### src/rtl/int_issue_queue.sv
// Integer issue queue: age-ordered entries with CDB wakeup, oldest-ready select and compaction.
// Optional ISSUEQ_WAKEUP_BYPASS_EN lets a same-cycle CDB match make an entry selectable at once.
module int_issue_queue #(
   parameter int unsigned DEPTH = 8,
   parameter int unsigned CNTW  = $clog2(DEPTH + 1)
) (
   input  logic            clk_i,
   input  logic            reset_i,
   input  logic            dispatch_valid_i,
   input  logic [5:0]      dispatch_opcode_i,
   input  logic [5:0]      dispatch_rstag_i,
   input  logic [5:0]      dispatch_rttag_i,
   input  logic            dispatch_rsvalid_i,
   input  logic            dispatch_rtvalid_i,
   input  logic [31:0]     dispatch_rsdata_i,
   input  logic [31:0]     dispatch_rtdata_i,
   input  logic [5:0]      dispatch_rdtag_i,
   input  logic            flush_i,
   input  logic            cdb_valid_i,
   input  logic [5:0]      cdb_tag_i,
   input  logic [31:0]     cdb_data_i,
   input  logic            issueint_equeueint_done_i,
   output logic            issueint_ready_o,
   output logic [5:0]      issueint_opcode_o,
   output logic [31:0]     issueint_rsdata_o,
   output logic [31:0]     issueint_rtdata_o,
   output logic [5:0]      issueint_rdtag_o,
   output logic            issueq_full_o,
   output logic [CNTW-1:0] issueq_count_o
);

   localparam int unsigned IdxW = (DEPTH > 1) ? $clog2(DEPTH) : 1;

   typedef struct packed {
      logic        valid;
      logic [5:0]  opcode;
      logic [5:0]  rdtag;
      logic [5:0]  rs_tag;
      logic        rs_dval;
      logic [31:0] rs_data;
      logic [5:0]  rt_tag;
      logic        rt_dval;
      logic [31:0] rt_data;
   } entry_t;

   entry_t            ent_q [DEPTH];
   entry_t            ent_d [DEPTH];
   entry_t            ent_w [DEPTH];
   entry_t            new_ent;
   logic [DEPTH-1:0]  rdy;
   logic              sel_found;
   logic [IdxW-1:0]   sel_idx;
   logic              issue_ready;
   logic              remove;
   logic              accept;
   logic [CNTW-1:0]   wr_idx;
   logic [CNTW-1:0]   count_q, count_d;
   logic              full_q, full_d;

   // Entries as they look after this cycle's CDB snoop.
   always_comb begin
      for (int i = 0; i < int'(DEPTH); i++) begin
         ent_w[i] = ent_q[i];
         if (cdb_valid_i && ent_q[i].valid && !ent_q[i].rs_dval &&
             (ent_q[i].rs_tag == cdb_tag_i)) begin
            ent_w[i].rs_dval = 1'b1;
            ent_w[i].rs_data = cdb_data_i;
         end
         if (cdb_valid_i && ent_q[i].valid && !ent_q[i].rt_dval &&
             (ent_q[i].rt_tag == cdb_tag_i)) begin
            ent_w[i].rt_dval = 1'b1;
            ent_w[i].rt_data = cdb_data_i;
         end
      end
   end

   always_comb begin
      for (int i = 0; i < int'(DEPTH); i++) begin
`ifdef ISSUEQ_WAKEUP_BYPASS_EN
         rdy[i] = ent_w[i].valid & ent_w[i].rs_dval & ent_w[i].rt_dval;
`else
         rdy[i] = ent_q[i].valid & ent_q[i].rs_dval & ent_q[i].rt_dval;
`endif
      end
   end

   // Lowest index wins: entry 0 is the oldest.
   always_comb begin
      sel_found = 1'b0;
      sel_idx   = '0;
      for (int i = 0; i < int'(DEPTH); i++) begin
         if (rdy[i] && !sel_found) begin
            sel_found = 1'b1;
            sel_idx   = IdxW'(i);
         end
      end
   end

   assign issue_ready = sel_found & ~flush_i;

   always_comb begin
      issueint_ready_o  = issue_ready;
      issueint_opcode_o = '0;
      issueint_rsdata_o = '0;
      issueint_rtdata_o = '0;
      issueint_rdtag_o  = '0;
      if (issue_ready) begin
`ifdef ISSUEQ_WAKEUP_BYPASS_EN
         issueint_opcode_o = ent_w[sel_idx].opcode;
         issueint_rsdata_o = ent_w[sel_idx].rs_data;
         issueint_rtdata_o = ent_w[sel_idx].rt_data;
         issueint_rdtag_o  = ent_w[sel_idx].rdtag;
`else
         issueint_opcode_o = ent_q[sel_idx].opcode;
         issueint_rsdata_o = ent_q[sel_idx].rs_data;
         issueint_rtdata_o = ent_q[sel_idx].rt_data;
         issueint_rdtag_o  = ent_q[sel_idx].rdtag;
`endif
      end
   end

   assign remove = issue_ready & issueint_equeueint_done_i;
   assign accept = dispatch_valid_i & ~full_q & ~flush_i;
   assign wr_idx = count_q - CNTW'(remove);

   // Incoming op, including a capture of a same-cycle CDB broadcast.
   always_comb begin
      new_ent        = '0;
      new_ent.valid  = 1'b1;
      new_ent.opcode = dispatch_opcode_i;
      new_ent.rdtag  = dispatch_rdtag_i;
      new_ent.rs_tag = dispatch_rstag_i;
      new_ent.rt_tag = dispatch_rttag_i;
      if (dispatch_rsvalid_i) begin
         new_ent.rs_dval = 1'b1;
         new_ent.rs_data = dispatch_rsdata_i;
      end else if (cdb_valid_i && (dispatch_rstag_i == cdb_tag_i)) begin
         new_ent.rs_dval = 1'b1;
         new_ent.rs_data = cdb_data_i;
      end
      if (dispatch_rtvalid_i) begin
         new_ent.rt_dval = 1'b1;
         new_ent.rt_data = dispatch_rtdata_i;
      end else if (cdb_valid_i && (dispatch_rttag_i == cdb_tag_i)) begin
         new_ent.rt_dval = 1'b1;
         new_ent.rt_data = cdb_data_i;
      end
   end

   // Compaction: slots at or above the removed one pull from their upper neighbour.
   always_comb begin
      for (int i = 0; i < int'(DEPTH); i++) begin
         int src;
         src = i;
         if (remove && (i >= int'(sel_idx))) begin
            src = i + 1;
         end
         if (src < int'(DEPTH)) begin
            ent_d[i] = ent_w[IdxW'(src)];
         end else begin
            ent_d[i] = '0;
         end
         if (accept && (CNTW'(i) == wr_idx)) begin
            ent_d[i] = new_ent;
         end
         if (flush_i) begin
            ent_d[i] = '0;
         end
      end
   end

   always_comb begin
      count_d = count_q - CNTW'(remove) + CNTW'(accept);
      if (flush_i) begin
         count_d = '0;
      end
      full_d = (count_d == CNTW'(DEPTH));
   end

   always_ff @(posedge clk_i or posedge reset_i) begin
      if (reset_i) begin
         for (int i = 0; i < int'(DEPTH); i++) begin
            ent_q[i] <= '0;
         end
         count_q <= '0;
         full_q  <= 1'b0;
      end else begin
         for (int i = 0; i < int'(DEPTH); i++) begin
            ent_q[i] <= ent_d[i];
         end
         count_q <= count_d;
         full_q  <= full_d;
      end
   end

   assign issueq_full_o  = full_q;
   assign issueq_count_o = count_q;

endmodule

### config.mk
export PLATFORM = ihp-sg13g2
export DESIGN_NAME = int_issue_queue
export DESIGN_NICKNAME = d
export VERILOG_FILES = /design/src/rtl/int_issue_queue.sv
export SDC_FILE = /design/constraint.sdc
export NUM_CORES = 2
export LEC_CHECK = 0
export BUFFER_PORTS_ARGS = -buffer_cell sg13g2_buf_1
export CAP_MARGIN = 20
export CORE_UTILIZATION = 65
export DETAILED_ROUTE_END_ITERATION = 8
export PLACE_DENSITY = 0.86
export SLEW_MARGIN = 20
export SYNTH_ARGS = -nofsm -noshare
export SYNTH_HDL_FRONTEND = slang
export SYNTH_SLANG_ARGS = --single-unit
### constraint.sdc
create_clock -name clk_i -period 22.5 [get_ports clk_i]
set_clock_uncertainty 0.15 [all_clocks]
set_input_delay 2.25 -clock clk_i [delete_from_list [all_inputs] [get_ports clk_i]]
set_output_delay 2.25 -clock clk_i [all_outputs]
set_load 0.05 [all_outputs]
# After elaboration in Yosys (flattened, before gate mapping)
# Cells that the tools add are included.
# totals
wordCells	344
latch_bits	0
in_bits	134
romBits	0
memories	0
regBits	733
out_inout_bits	82
ram_bits	0
# op_classes
n_reduce_logical	88
n_lt_le_gt_ge	24
add_sub_neg	2
n_mux	99
n_mul	0
n_div	0
eq_ne	26
n_shift	0
bitwise_logic	31
# op_table
op	n
91-bit 2-to-1 mux	40
91-bit binary-select mux with 3-bit select	9
33-bit 2-to-1 mux	20
32-bit by 5-bit < comparator with 1-bit output (second input constant)	8
90-bit 2-to-1 mux	2
6-bit == test	18
1-bit logical AND	64
32-bit 2-to-1 mux	2
3-bit by 4-bit >= comparator with 1-bit output (second input constant)	8
3-bit inverter	8
1-bit logical NOT	23
3-bit 2-to-1 mux	7
1-bit AND	20
3-bit by 4-bit == test with 1-bit output (first input constant)	4
1-bit 2-to-1 mux	13
6-bit 2-to-1 mux	2
3-bit >= comparator (first input constant)	3
2-bit by 4-bit == test with 1-bit output (first input constant)	2
4-bit 2-to-1 mux	2
1-bit by 3-bit >= comparator with 1-bit output (first input constant)	2
2-bit by 3-bit >= comparator with 1-bit output (first input constant)	2
4-bit by 1-bit adder with 4-bit output	1
1-bit by 4-bit == test with 1-bit output (first input constant)	1
4-bit == test (second input constant)	1
other kinds (6)	8

# Logic depth before layout (Yosys ltp)
# logic_depth
ltp_word	35
ltp_mapped	14
mapped_depth_nobuf	6

# Worst setup path before layout
# OpenSTA, ideal clock, no wires.
# synth_path
path_kind	input to output
from	in flush_i
to	out issueint_opcode_o[0]
path_slack_ps	16806
path_buffers	3
t_required_ps	20100
arrival_ps	3294
cell_stages	6
path_cell_list	buf_8 > a21oi_1 > buf_2 > buf_1 > o21ai_1 > a221oi_1
# synth_between
elab_chain_len	3
# synth_rtl
item	line	text
start: declaration	18	input logic flush_i,
1-bit inverter	99	assign issue_ready = sel_found & ~flush_i;
1-bit AND	99	
named net issueint_ready_o	23	output logic issueint_ready_o,
6-bit 2-to-1 mux	107	if (issue_ready) begin
end: declaration	24	output logic [5:0] issueint_opcode_o,
# The timed path passes the listed nets, and every way through them passes these cells.

# Worst setup path after layout
# layout_path
from	in flush_i
to	out issueint_rsdata_o[9]
# layout_between
elab_chain_len	3
# layout_rtl
item	line	text
1-bit inverter	99	
1-bit AND	99	
32-bit 2-to-1 mux	107	
end: declaration	25	output logic [31:0] issueint_rsdata_o,
# Every way passes these cells.

==> summary.md <==
| Metric | Value |
|---|---|
| Fmax | `0.1383 GHz` |
| Setup_tns | `0 ns` |
| Core area | `0.1466 sq mm` |
| Setup bufs post-CTS | `0` |
| Worst Tran Pin Value | `1.121 ns` |
| Worst path buffer plus inverter count | `8` |
| RSZ-0062 raised after global routing | `no` |
| Outcome | `finished, violations left` |
| Antenna Cells | `0` |
| WL per Instance | `40.86 um` |
| Most frequent cells in the layout | `buf_1 (1,227), o21ai_1 (901), dfrbpq_1 (733), nand2_1 (488), a21oi_1 (486)` |
| Fin. Hold Viols | `0` |
| DP HPWL | `218,800 um` |
| Largest net degree at the start of global routing | `17` |
| Minimum clock period after layout | `7.229 ns` |
| Vias | `56,470` |
| Drt drc | `0` |
| Via density | `8.178` |
| PwrDens | `31.59 mW/mm^2` |
| Leading cell type in the layout, fill and taps excluded | `buf_1` |
| CTS Buffer Depth | `3` |
| Maxcap violations | `0` |
| Post-route cell area | `0.09873 sq mm` |
| DRT Pass-1 Iters | `5` |
| CTS tree | `done` |
| Crit end category | `output pin` |
| Max-fanout violation count | `1` |
| Area growth, synth to finish | `2.763%` |
| Kind of critical path | `in -> out` |
| Worst vdd ir | `956.1 uV` |
| Clk root buf | `buf_16` |
| Largest stage delay on the critical path | `0.37 ns` |
| Nets@finish | `7,036` |
| Sequential fraction of the synthesis area | `0.3738` |
| Slowest cell on crit path | `a21oi_1` |
| Row count | `101` |
| # fillers | `6,867` |
| Placement Cell Area | `0.09358 sq mm` |
| CP top delay family | `buffers and inverters` |
| Seq cells post-synth | `733` |
| First-pass GRT wire length | `410,600 um` |
| Critical Path RT | `20.10 ns` |
| Initial core utilization | `0.6553` |
| Synthesized Nets | `6,587` |
| Share of post-route cells with drive strength above 1 | `0.02303` |
| Yosys warns | `1` |
| Final setup viols | `0` |
| DRT iter0 DRCs | `7,028` |
| Max FO, Critical Path | `8` |
| Die X | `419.5 um` |
| Total track usage | `0.2000` |
| Routability cong. | `0.6232` |
| Failing checks | `max-fanout violations` |
| Final wirelength | `282,200 um` |
| Antenna violations before repair | `4` |
| Max-slew violations | `0` |
| Crit path launch type | `input port` |
| Syn avg cell area | `14.89 sq um` |
| Leakage | `3614 nW` |
| Hold Crit Class | `reg -> reg` |
| Post-synthesis cell type count | `40` |
| Worst skew pair latency | `0.36 ns` |
| Crit path DAT | `4.83 ns` |
| CP Cell Sequence | `buf_1 > a21oi_1 > buf_1 > buf_1 > buf_1 > buf_1 > buf_1 > buf_1 > o21ai_1 > a221oi_1 > buf_1` |
| Mapped Cells | `6,453` |
| Synth Flop Type | `dfrbpq_1` |
| Total gr overflow | `0` |
| CTS Hold Buffers Added | `0` |
| Slew margin rel. | `0.5528` |
| Total CTS buffers | `109` |
| Die height | `419.5 um` |
| Power consumption | `3.119 mW` |
| Clock sinks | `733` |
| Hold slack final | `0.1439 ns` |
| Die Area | `0.1759 sq mm` |
| Mapped Area | `0.09607 sq mm` |
| Post-route clock period utilization | `0.3213` |
| Post-CTS resize count | `0` |
| # port buffers | `215` |
| DRT antenna net count | `0` |
| Number of I/O pins | `216` |
| Most used cell, CP | `buf_1` |
| Num tapcells | `0` |
| Vias in the first global route | `52,090` |
| Clk slew on worst S/H paths | `0.02 ns` |
| Depth of the CTS H-tree | `4` |
registers in the layout, indices dropped and copies added (netlist names):
signal / flops
issueq_count_o: 4
ent_q: 728
issueq_full_o: 1
final timing paths:
check                                       from  slack, ns  depth (start not counted)                endpoint
max                                      flush_i      15.27                         11    issueint_rsdata_o[9]
min                        ent_q[88]$_DFFE_PP0P_       0.14                          2   ent_q[88]$_DFFE_PP0P_
max reg2reg                 ent_q[487]$_DFF_PP0_      18.80                         10     ent_q[49]$_DFF_PP0_
min reg2reg                ent_q[88]$_DFFE_PP0P_       0.14                          2   ent_q[88]$_DFFE_PP0P_
max in group asynchronous                reset_i      17.84                         11    ent_q[318]$_DFF_PP0_
min in group asynchronous                reset_i       2.18                          2  ent_q[541]$_DFFE_PP0P_
cell usage after synthesis, types with 35 or more instances:
master	count	area (sq um)
buf_8	160	3774
buf_2	275	2495
and3_1	137	1740
and2_1	53	480.8
nand2b_1	200	1814
nand3_1	407	3692
a21o_1	128	1626
buf_1	252	1829
nand3b_1	35	444.5
or3_1	52	660.4
a22oi_1	314	3406
or2_1	188	1706
nor3_1	146	1325
dfrbpq_1	733	35910
a221oi_1	310	4500
nor2_1	59	428.2
mux2_1	286	5189
nand4_1	49	533.4
a21oi_1	486	4409
buf_4	190	2758
xor2_1	94	1364
o21ai_1	901	8174
inv_1	384	2090
nand2_1	488	3542
final cells by class:
class	instances	area [sq um]	area share
repair buffers	1227	8905	0.09020
clock buffers	114	5149	0.05216
multi-input cells	4446	46660	0.4727
flip-flops and latches	733	35910	0.3637
inverters	385	2097	0.02125
report_power, final:
part | internal, mW | switching (mW)
clock | 0.732 | 0.411
combinational | 0.0463 | 0.128
sequential | 1.79 | 0.00845
through the flow:
stage,cells,setup slack [ns],utilization
floorplan,6453,7.607,-
global placement,6791,15.44,0.6383
detailed placement,6791,15.35,0.6383
CTS,6905,15.36,0.6734
global route,6905,15.16,0.6734
finish,6905,15.27,0.6734
routing by layer:
layer | wire length, um | vias to the layer above | track usage | share of wire
Metal5 | 4907 | - | 0.005291 | 0.017
Metal4 | 50390 | 478 | 0.05386 | 0.18
Metal3 | 117900 | 6108 | 0.3039 | 0.42
Metal2 | 109000 | 25590 | 0.4555 | 0.39
Metal1 | - | 24300 | - | -
worst min-delay path, delay by kind of cell (launching register included):
family / cells / cell delay [ns]
flip-flops: 1 / 0.18
AND/OR/NAND/NOR: 1 / 0.04
AO/OA/AOI/OAI: 1 / 0.04
kinds of logic after synthesis:
| group | after synthesis | share of synthesized area |
|---|---|---|
| multiplexers | 287 | 0.05423 |
| XOR/XNOR | 113 | 0.01708 |
| buffers and inverters | 1274 | 0.1405 |
| flip-flops | 733 | 0.3738 |
| AO/OA/AOI/OAI | 2142 | 0.2307 |
| AND/OR/NAND/NOR | 1904 | 0.1837 |
(Power assumes the default switching activity.)
